**src/rtl/load_channel_responder.sv**
```systemverilog
// Load-channel slave: turns load requests into word reads on the memory bus, buffers one
// back-to-back request, and answers with an error on timeout. Optional reuse register: LOAD_REUSE_EN.
module load_channel_responder #(
  parameter int unsigned TIMEOUT_CYCLES = 64
) (
  input  logic        clk_i,
  input  logic        rst_n_i,
  input  logic        load_request_i,
  input  logic [31:0] load_address_i,
  output logic        load_ready_o,
  output logic        load_valid_o,
  output logic [31:0] load_data_o,
  output logic        load_error_o,
  output logic        mem_read_o,
  output logic [31:0] mem_address_o,
  input  logic        mem_accept_i,
  input  logic        mem_valid_i,
  input  logic [31:0] mem_data_i,
  input  logic        store_valid_i,
  input  logic [31:0] store_address_i,
  output logic        busy_o
);

  localparam int unsigned CW = $clog2(TIMEOUT_CYCLES) + 1;
  localparam logic [CW-1:0] CNT_LAST = CW'(TIMEOUT_CYCLES - 1);

  typedef enum logic [1:0] {S_IDLE, S_ISSUE, S_WAIT_DATA} state_e;

  state_e        state_q, state_d;
  logic [CW-1:0] cnt_q, cnt_d;
  logic          pend_q, pend_d;
  logic [29:0]   pend_addr_q, pend_addr_d;
  logic [29:0]   addr_q, addr_d;
  logic          drain_q, drain_d;
  logic          lvalid_q, lvalid_d;
  logic          lerr_q, lerr_d;
  logic [31:0]   ldata_q, ldata_d;
  logic          mread_q, mread_d;
  logic          ready_q, ready_d;
  logic          busy_q, busy_d;

  logic          req_ok, data_hit, timeout, finish;
  logic          fill_evt, err_evt;
  logic          reuse_hit;
  logic [31:0]   reuse_data;
  logic [1:0]    unused_load_lo;

  assign unused_load_lo = load_address_i[1:0];

`ifdef LOAD_REUSE_EN
  logic        ru_valid_q, ru_valid_d;
  logic [29:0] ru_tag_q, ru_tag_d;
  logic [31:0] ru_data_q, ru_data_d;
  logic [1:0]  unused_store_lo;

  assign unused_store_lo = store_address_i[1:0];
  // A store to the same word in the hitting cycle forces the request to memory.
  assign reuse_hit  = ru_valid_q && (ru_tag_q == load_address_i[31:2]) &&
                      !(store_valid_i && (store_address_i[31:2] == load_address_i[31:2]));
  assign reuse_data = ru_data_q;

  always_comb begin
    ru_valid_d = ru_valid_q;
    ru_tag_d   = ru_tag_q;
    ru_data_d  = ru_data_q;
    if (fill_evt) begin
      ru_valid_d = 1'b1;
      ru_tag_d   = addr_q;
      ru_data_d  = mem_data_i;
    end else if (err_evt) begin
      ru_valid_d = 1'b0;
    end
    if (store_valid_i && (store_address_i[31:2] == ru_tag_d)) ru_valid_d = 1'b0;
  end

  always_ff @(posedge clk_i) begin
    if (!rst_n_i) begin
      ru_valid_q <= 1'b0;
      ru_tag_q   <= '0;
      ru_data_q  <= '0;
    end else begin
      ru_valid_q <= ru_valid_d;
      ru_tag_q   <= ru_tag_d;
      ru_data_q  <= ru_data_d;
    end
  end
`else
  logic unused_store;

  assign unused_store = store_valid_i ^ (^store_address_i);
  assign reuse_hit    = 1'b0;
  assign reuse_data   = '0;
`endif

  assign req_ok   = load_request_i && ready_q;
  assign data_hit = mem_valid_i && !drain_q && (state_q == S_WAIT_DATA);
  assign timeout  = (state_q != S_IDLE) && (cnt_q == CNT_LAST);

  always_comb begin
    state_d     = state_q;
    cnt_d       = cnt_q;
    pend_d      = pend_q;
    pend_addr_d = pend_addr_q;
    addr_d      = addr_q;
    drain_d     = drain_q;
    lvalid_d    = 1'b0;
    lerr_d      = 1'b0;
    ldata_d     = '0;
    finish      = 1'b0;
    fill_evt    = 1'b0;
    err_evt     = 1'b0;

    // The first read data after a timed-out accepted read belongs to that read.
    if (drain_q && mem_valid_i) drain_d = 1'b0;

    if (req_ok && (state_q != S_IDLE)) begin
      pend_d      = 1'b1;
      pend_addr_d = load_address_i[31:2];
    end

    case (state_q)
      S_IDLE: begin
        if (pend_q) begin
          addr_d  = pend_addr_q;
          pend_d  = 1'b0;
          cnt_d   = '0;
          state_d = S_ISSUE;
        end else if (req_ok) begin
          if (reuse_hit) begin
            lvalid_d = 1'b1;
            ldata_d  = reuse_data;
          end else begin
            addr_d  = load_address_i[31:2];
            cnt_d   = '0;
            state_d = S_ISSUE;
          end
        end
      end
      S_ISSUE, S_WAIT_DATA: begin
        cnt_d = cnt_q + 1'b1;
        if ((state_q == S_ISSUE) && mem_accept_i) state_d = S_WAIT_DATA;
        if (data_hit) begin
          lvalid_d = 1'b1;
          ldata_d  = mem_data_i;
          fill_evt = 1'b1;
          finish   = 1'b1;
        end else if (timeout) begin
          lvalid_d = 1'b1;
          lerr_d   = 1'b1;
          err_evt  = 1'b1;
          finish   = 1'b1;
          if ((state_q == S_WAIT_DATA) || mem_accept_i) drain_d = 1'b1;
        end
        if (finish) begin
          if (pend_q) begin
            addr_d  = pend_addr_q;
            pend_d  = 1'b0;
            cnt_d   = '0;
            state_d = S_ISSUE;
          end else begin
            state_d = S_IDLE;
          end
        end
      end
      default: state_d = S_IDLE;
    endcase

    mread_d = (state_d == S_ISSUE);
    ready_d = !pend_d;
    busy_d  = (state_d != S_IDLE) || pend_d;
  end

  always_ff @(posedge clk_i) begin
    if (!rst_n_i) begin
      state_q     <= S_IDLE;
      cnt_q       <= '0;
      pend_q      <= 1'b0;
      pend_addr_q <= '0;
      addr_q      <= '0;
      drain_q     <= 1'b0;
      lvalid_q    <= 1'b0;
      lerr_q      <= 1'b0;
      ldata_q     <= '0;
      mread_q     <= 1'b0;
      ready_q     <= 1'b1;
      busy_q      <= 1'b0;
    end else begin
      state_q     <= state_d;
      cnt_q       <= cnt_d;
      pend_q      <= pend_d;
      pend_addr_q <= pend_addr_d;
      addr_q      <= addr_d;
      drain_q     <= drain_d;
      lvalid_q    <= lvalid_d;
      lerr_q      <= lerr_d;
      ldata_q     <= ldata_d;
      mread_q     <= mread_d;
      ready_q     <= ready_d;
      busy_q      <= busy_d;
    end
  end

  assign load_ready_o  = ready_q;
  assign load_valid_o  = lvalid_q;
  assign load_error_o  = lerr_q;
  assign load_data_o   = ldata_q;
  assign mem_read_o    = mread_q;
  assign mem_address_o = {addr_q, 2'b00};
  assign busy_o        = busy_q;

endmodule

```
**config.mk**
```make
export PLATFORM = ihp-sg13g2
export DESIGN_NAME = load_channel_responder
export DESIGN_NICKNAME = d
export VERILOG_FILES = /design/src/rtl/load_channel_responder.sv
export SDC_FILE = /design/constraint.sdc
export NUM_CORES = 1
export LEC_CHECK = 0
export ABC_AREA = 1
export ABC_CLOCK_PERIOD_IN_PS = 1090
export BUFFER_PORTS_ARGS = -buffer_cell sg13g2_buf_2
export CORE_ASPECT_RATIO = 0.5
export CORE_MARGIN = 20
export CORE_UTILIZATION = 46
export DETAILED_ROUTE_END_ITERATION = 16
export GPL_TIMING_DRIVEN = 0
export PLACE_DENSITY = 0.78
export SLEW_MARGIN = 20
export SYNTH_ARGS = -nofsm -noshare
export SYNTH_HDL_FRONTEND = slang
export SYNTH_SLANG_ARGS = --single-unit
```
**constraint.sdc**
```tcl
create_clock -name clk_i -period 1.09 [get_ports clk_i]
set_input_delay 0.218 -clock clk_i [delete_from_list [all_inputs] [get_ports clk_i]]
set_output_delay 0.218 -clock clk_i [all_outputs]
set_load 0.01 [all_outputs]
```
Word-level counts from Yosys, hierarchy flattened

Index checks and enable logic that the tools add are counted.

Register bits after elaboration: 108
Input port bits: 102

Add/subtract/negate cells: 1
Eq/ne operators: 7
Muxes and demuxes: 28
Bitwise operators: 2
Reduce and logical (&&, ||, !) cells: 21

Operators with widths:

| kind                                                            | count |
|---|---|
| 30-bit two-way mux                                              | 4 |
| 30-bit one-hot mux with 2 select lines                          | 1 |
| 7-bit two-way mux                                               | 4 |
| 7-bit one-hot mux with 2 select lines                           | 1 |
| 1-bit two-way mux                                               | 12 |
| 2-bit two-way mux                                               | 4 |
| 7-bit by 1-bit adder with 7-bit output, second input constant   | 1 |
| 7-bit by 6-bit == test with 1-bit output, second input constant | 1 |
| 1-bit logical AND                                               | 7 |
| 2-bit nonzero test                                              | 3 |
| 2-bit by 1-bit == test with 1-bit output, second input constant | 2 |
| 2-bit inequality test, second input constant                    | 2 |
| 2-bit one-hot mux with 2 select lines                           | 1 |
| 2-bit AND reduction                                             | 2 |
| 4-bit AND reduction                                             | 1 |
| 3-bit inequality test, second input constant                    | 1 |
| 3-bit AND reduction                                             | 1 |
| 3-bit OR reduction                                              | 1 |
| 2-bit == test, second input constant                            | 1 |
| 1-bit logical NOT                                               | 2 |
| 2-bit logical NOT                                               | 1 |
| 1-bit logical OR                                                | 2 |
| 1-bit inverter                                                  | 2 |
| 1-bit one-hot mux with 2 select lines                           | 1 |
| 2-bit OR reduction                                              | 1 |

Longest topological paths before layout

Gate-level depths: netlist of run 1.

Word-level depth: 9
Mapped depth: 11
Depth with buffers taken out: 10

Worst setup path before layout of run 1

No wires, ideal clock.

Path type: reg-to-reg
Start point: reg state_q[0]
End point: reg addr_q[25]
Data arrival time: 957 ps
Data required time: 969 ps
Setup slack: 13 ps
Cell stages (with the launch flop): 11
Path through: dfrbpq_1 > nor2_1 > inv_1 > nand3_1 > nand2_1 > nand2_1 > nand2_2 > nand2_2 > buf_4 > nand2b_1 > nor2b_1

Longest elaborated chain between the ends: 7
Elaborated cells between the ends (all ways): 16
Those cells by class: eq/ne (5); mux (4); reduce/logical (7)

RTL lines:

| element                         | line | RTL |
|---|---|---|
| start, declared                 | 29   | `state_e state_q, state_d;` |
| start signal, assigned          | 188  | `state_q <= state_d;` |
| 2-bit nonzero test              | 97   | `assign timeout = (state_q != S_IDLE) && (cnt_q == CNT_LAST);` |
| 1-bit logical AND               | 97   |  |
| 1-bit two-way mux               | n/a  |  |
| 1-bit two-way mux               | 142  | `if (data_hit) begin` |
| 1-bit two-way mux               | 121  | `case (state_q)` |
| 2-bit inequality test (no line) | n/a  |  |
| 4-bit AND reduction (no line)   | n/a  |  |
| end signal, assigned            | 192  | `addr_q <= addr_d;` |
| end, declared                   | 33   | `logic [29:0] addr_q, addr_d;` |

Several ways; a longest one is shown, not always the timed one. The select of a mux whose other input is x is not followed.
A chain may end at the register's enable or synchronous reset.

Final worst setup path of run 1

Start point: reg state_q[1]
End point: reg addr_q[3]

Same word-level chain as after synthesis.

==> results of run 1 <==
[final cells by class]
| cell class | instances | area [sq um] |
|---|---|---|
| sequential | 107 | 5250 |
| fill | 852 | 5560 |
| tie | 109 | 791 |
| timing repair buffer | 206 | 2300 |
| multi-input combinational | 335 | 3110 |
| clock buffer | 17 | 749 |
| inverter | 50 | 283 |
| buffer | 34 | 352 |
| clock inverter | 5 | 27.2 |
[state kept, by name (all words and copies together) (netlist names)]
name and flops:
load_valid_o 1, addr_q 30, load_error_o 1, drain_q 1, state_q 2, pend_q 1
cnt_q 7, busy_o 1, pend_addr_q 30, load_ready_o 1, load_data_o 32
[metrics by stage]
stage	total power, mW	setup slack [ns]	utilization
finish	10.8	-0.218	0.698
CTS	10.7	-0.196	0.676
global placement	7.03	-0.211	0.584
global route	11.2	-0.296	0.698
detailed placement	7.12	-0.510	0.597
floorplan	6.64	0.0126	-
[placed cells by master, fill, tap and decap left out, drive strengths merged, types with 2 or more instances in the layout]
cell type  instances
nor2              44
buf              257
nand3b             2
tiehi            107
tielo              2
nand3             36
nor2b             64
nor3               3
nand2             53
a21oi             64
nand2b            30
dfrbpq           107
a22oi              2
inv               55
o21ai             32
[what timing repair did]
item | CTS | global route
pin swaps | 10 | 11
setup buffers | 31 | 16
setup endpoints to repair | 89 | 100
resized for setup | 82 | 65
[logic make-up after synthesis]
group           share of synthesized area
other cells                       0.00165
simple gates                        0.230
xor+xnor                          0.00331
compound gates                      0.103
flops                               0.597
buf+inv                            0.0649
[worst max-delay path by stage]
stage	from	to	slack, ns	cells past startpoint
global placement	state_q[0]	addr_q[29]	-0.21	10
floorplan	state_q[0]	addr_q[25]	0.01	10
finish	state_q[1]	addr_q[3]	-0.22	12
CTS	state_q[1]	addr_q[29]	-0.20	11
global route	state_q[1]	addr_q[25]	-0.30	12
detailed placement	state_q[0]	addr_q[29]	-0.51	11
[per-layer routing]
metal / global-route usage / vias up / part of all wire
Metal1: - / 2330 / -
Metal2: 0.199 / 1861 / 0.56
Metal3: 0.119 / 86 / 0.41
Metal4: 0.00282 / 3 / 0.028
Metal5: 0 / - / 0.0024
[report_power, final]
part,total [mW],internal (mW),switching [mW]
clock,3.31,2.21,1.10
combinational,1.69,0.941,0.745
sequential,5.80,5.70,0.0952
==> reports/results.txt, run 1 <==
Layout area overhead: 46.4%
worst path cell trace: inv_2 -> nor2_2 -> nand3b_1 -> nand2_2 -> nand2_2 -> nand2_2 -> nand2_2 -> buf_4 -> buf_8 -> buf_16 -> nand2b_1 -> nor2b_2
deepest level of the CTS H-tree: 4
IO Count: 171
Area contributors post-synth: sg13g2_dfrbpq_1 (60%), sg13g2_a21oi_1 (6.6%), sg13g2_nor2b_1 (6.6%)
Initial Util: 0.477
count of buffer and inverter cells on the critical path: 4
worst hold path depth: 2
CTS tree: built
total global routing overflow: 0
start of the worst register-to-register path: state_q[1]
total CTS buffers: 17
detailed placement HPWL: 14.7 mm
worst clock skew: 0.00262 ns
CP Capture Type: register
number of diodes added for antenna fixing: 0
area inside the core boundary: 0.0184 sq mm
Total GRT Usage: 0.0778
Routed Wire Length: 19.3 mm
clock transition time at the flip-flop clock pins of the worst setup and hold paths: 0.03 ns
Metal3 routed WL: 7.84 mm
Worst Hold End: load_data_o[14]
pins over their fanout limit: 1
Max clock buf depth: 2
top cell family by delay on the critical path: simple AND/OR/NAND/NOR gates
slew at the pin with the worst max-slew slack: 0.183 ns
vias in the first global route: 4405
per-instance average area after synthesis: 16.6 sq um
slew margin rel.: 0.927
DR pass1 iterations: 4
warning count from the yosys run: 1
critical path's most frequent cell: sg13g2_nand2_2
Primary FF master, synth: sg13g2_dfrbpq_1
post-synthesis cell area: 0.00878 sq mm
CTS Sinks: 107
Die Area: 0.0324 sq mm
critical path class: reg -> reg
leakage power: 450 nW
maximum net fanout on the critical path: 8
Routed wire per std cell: 22.4 um
total vias in the final route: 4280
Residual DRC: 0
Placed Cells incl. Taps: 802
global-route wire length before repair: 29.0 mm
number of distinct library cell variants in the gate-level netlist after synthesis: 26
run status: finished, violations left
gate count of the mapped netlist: 530
required arrival time at the worst endpoint: 1.26 ns
setup repair after global routing missed its margin: true
pwr/cell area: 840 mW/mm^2
final cell count without fillers: 863
net count reported at finish: 962
number of hold violations in the final report: 0
Final Instance Area: 0.0129 sq mm
data arrival time of the critical path: 1.48 ns
class of the tightest hold or removal check: in -> reg
endpoint of the most critical register-to-register path: addr_q[3]
Root Buffer Master: sg13g2_buf_8
Via density: 4.96
Metal4 routed WL: 532 um
wire length on Metal2: 10.9 mm
worst hold slack: 0.0699 ns
Setup Total Neg Slack: -10.03 ns
Seq cells post-synth: 107
Max-cap violations: 0
startpoint type of the worst setup path: register
highest achievable clock rate: 0.764 GHz
violations in the final reports: max-fanout violations, negative setup slack
Port Buffers: 133
largest stage delay on the critical path: 0.21 ns
gp weighted congestion: 0.564
placed instance area: 0.0110 sq mm
tapcell count: 0
layout cell share with drive strength beyond 1: 0.313
number of slew-limit violations in the final report: 0
Clk Latency, worst-skew pair: 0.29 ns
min cycle time layout: 1.31 ns
violation count after the first detailed-route iteration: 285
floorplan row count: 25
width of the chip: 235 um
start point of the worst min-delay path: mem_data_i[14]
top cell types by occurrence after synthesis: sg13g2_dfrbpq_1 (107), sg13g2_a21oi_1 (64), sg13g2_nor2b_1 (64)
Synth area leader: sg13g2_dfrbpq_1
Post-DRT Antenna Nets: 0
worst path setup slack after routing: -0.218 ns
count of hold-fix buffers inserted at cts: 0
Reg2Reg Setup Slack: -0.22 ns
largest net degree at the start of global routing: 17
Worst VDD drop: 12300 uV
depth of the worst register-to-register path: 12
antenna violations before repair: 0
sequential element share of the synthesized area: 0.597
most instantiated library cell after synthesis: sg13g2_dfrbpq_1
area share of the largest cell type after synthesis: 0.597
Final period util: 1.20
# setup viols final: 71
height of the die: 138 um
cell with the largest stage delay on the worst path: sg13g2_dfrbpq_2
No activity file was read; power rests on OpenSTA's default activity.
==> run 2, diff against run 1 <==
Settings changed: SKIP_LAST_GASP set to 1.
==> reports/results.txt, run 2 (same netlist as run 1, synthesis figures left out) <==
run status: finished, violations left
violations in the final reports: max-fanout violations, negative setup slack
cell depth of the worst setup path: 12
class of the tightest hold or removal check: in -> reg
Root Buffer Master: sg13g2_buf_8
CTS Sinks: 107
number of slew-limit violations in the final report: 0
Filler cells: 853
DR pass1 iterations: 4
number of hold violations in the final report: 0
Max clock buf depth: 2
Residual DRC: 0
depth of the worst register-to-register path: 12
count of hold-fix buffers inserted at cts: 0
worst clock skew: 0.00299 ns
floorplan row count: 25
startpoint type of the worst setup path: register
final cell count without fillers: 863
height of the die: 138 um
min cycle time layout: 1.30 ns
total vias in the final route: 4308
total CTS buffers: 17
required arrival time at the worst endpoint: 1.26 ns
Routed Wire Length: 19.2 mm
detailed placement HPWL: 14.7 mm
setup repair after global routing missed its margin: true
gp weighted congestion: 0.564
top cell family by delay on the critical path: simple AND/OR/NAND/NOR gates
Clk Latency, worst-skew pair: 0.29 ns
slew margin rel.: 0.929
Routed wire per std cell: 22.3 um
CTS tree: built
Max-cap violations: 0
vias in the first global route: 4399
Total GRT Usage: 0.0778
# setup viols final: 71
most common cell after layout, fill and taps aside: sg13g2_buf_2
last element of the critical path: addr_q[3]
Final Instance Area: 0.0128 sq mm
start of the worst register-to-register path: state_q[1]
total global routing overflow: 0
worst path setup slack after routing: -0.212 ns
tapcell count: 0
largest stage delay on the critical path: 0.21 ns
power consumption: 10.8 mW
highest achievable clock rate: 0.768 GHz
IO Count: 171
pins over their fanout limit: 1
Post-DRT Antenna Nets: 0
clock transition time at the flip-flop clock pins of the worst setup and hold paths: 0.03 ns
Setup Total Neg Slack: -9.79 ns
net count reported at finish: 962
area inside the core boundary: 0.0184 sq mm
slew at the pin with the worst max-slew slack: 0.178 ns
critical path class: reg -> reg
number of diodes added for antenna fixing: 0
CP Capture Type: register
Placed Cells incl. Taps: 802
pwr/cell area: 841 mW/mm^2
Initial Util: 0.477
critical path's most frequent cell: sg13g2_nand2_2
worst path cell trace: inv_2 -> nor2_2 -> nand3b_1 -> nand2_2 -> nand2_2 -> nand2_2 -> nand2_2 -> buf_4 -> buf_8 -> buf_16 -> nand2b_1 -> nor2b_2
most frequent cells in the layout: sg13g2_buf_2 (153), sg13g2_tiehi (107), sg13g2_dfrbpq_1 (103)
Reg2Reg Setup Slack: -0.21 ns
data arrival time of the critical path: 1.47 ns
violation count after the first detailed-route iteration: 303
Via density: 4.99
leakage power: 450 nW
placed instance area: 0.0110 sq mm
cell with the largest stage delay on the worst path: sg13g2_dfrbpq_2
maximum net fanout on the critical path: 8
Final period util: 1.19
largest net degree at the start of global routing: 17
count of buffer and inverter cells on the critical path: 4
deepest level of the CTS H-tree: 4
Die Area: 0.0324 sq mm
antenna violations before repair: 0
crit path launch: state_q[1]
Port Buffers: 133
Worst VDD drop: 12300 uV
global-route wire length before repair: 29.0 mm
endpoint of the most critical register-to-register path: addr_q[3]
Layout area overhead: 46.1%
layout cell share with drive strength beyond 1: 0.302
number of flip-flops in the largest register: 32
width of the chip: 235 um
[run 2: cell count changes in the layout (fill, tap and decap cells not counted)]
cell and delta:
sg13g2_buf_1 +3, sg13g2_buf_2 -3, sg13g2_nor2b_1 +6, sg13g2_nor2b_2 -6
[run 2: report_power, final]
part	switching, mW	internal (mW)
registers	0.0958	5.70
logic	0.743	0.934
clock network	1.10	2.21
[run 2: metrics by stage]
stage               setup slack, ns  utilization  hold slack, ns
detailed placement           -0.510        0.597           0.309
floorplan                    0.0126            -           0.289
global route                 -0.309        0.697          0.0287
global placement             -0.211        0.584           0.299
finish                       -0.212        0.697          0.0701
CTS                          -0.196        0.676          0.0482
[run 2: how the worst min path moves through the flow]
stage | from | end | slack [ns] | cells past startpoint
2_1_floorplan | cnt_q[0] | cnt_q[0] | 0.29 | 2
3_3_place_gp | cnt_q[0] | cnt_q[0] | 0.30 | 2
3_5_place_dp | cnt_q[0] | cnt_q[0] | 0.31 | 2
4_1_cts | mem_data_i[17] | load_data_o[17] | 0.05 | 2
5_1_grt | mem_data_i[3] | load_data_o[3] | 0.03 | 2
6_report | mem_data_i[14] | load_data_o[14] | 0.07 | 2
[run 2: what timing repair did]
| action | CTS | global route |
|---|---|---|
| gates resized for setup | 81 | 57 |
| setup endpoints to repair | 89 | 100 |
| pin swaps | 10 | 9 |
| setup buffers | 31 | 16 |
[run 2: layer usage]
layer | share of wire | wire (um) | global-route usage
Metal2 | 0.56 | 10800 | 0.199
Metal3 | 0.41 | 7820 | 0.119
Metal4 | 0.028 | 539 | 0.00282
Metal5 | 0.0023 | 45 | 0
[run 2: worst register-to-register path, delay by kind of cell (launching register included)]
kind | cells | stage delay, ns
flops | 1 | 0.21
buf+inv | 4 | 0.28
simple gates | 8 | 0.70
[run 2: cell type report]
class | count | area, sq um | area share
Multi-Input combinational cell | 335 | 3080 | 0.240
Clock buffer | 17 | 749 | 0.0584
Sequential cell | 107 | 5250 | 0.409
Inverter | 50 | 283 | 0.0221
Timing Repair Buffer | 206 | 2290 | 0.179
Clock inverter | 5 | 27.2 | 0.00212
Tie cell | 109 | 791 | 0.0617
Buffer | 34 | 352 | 0.0274
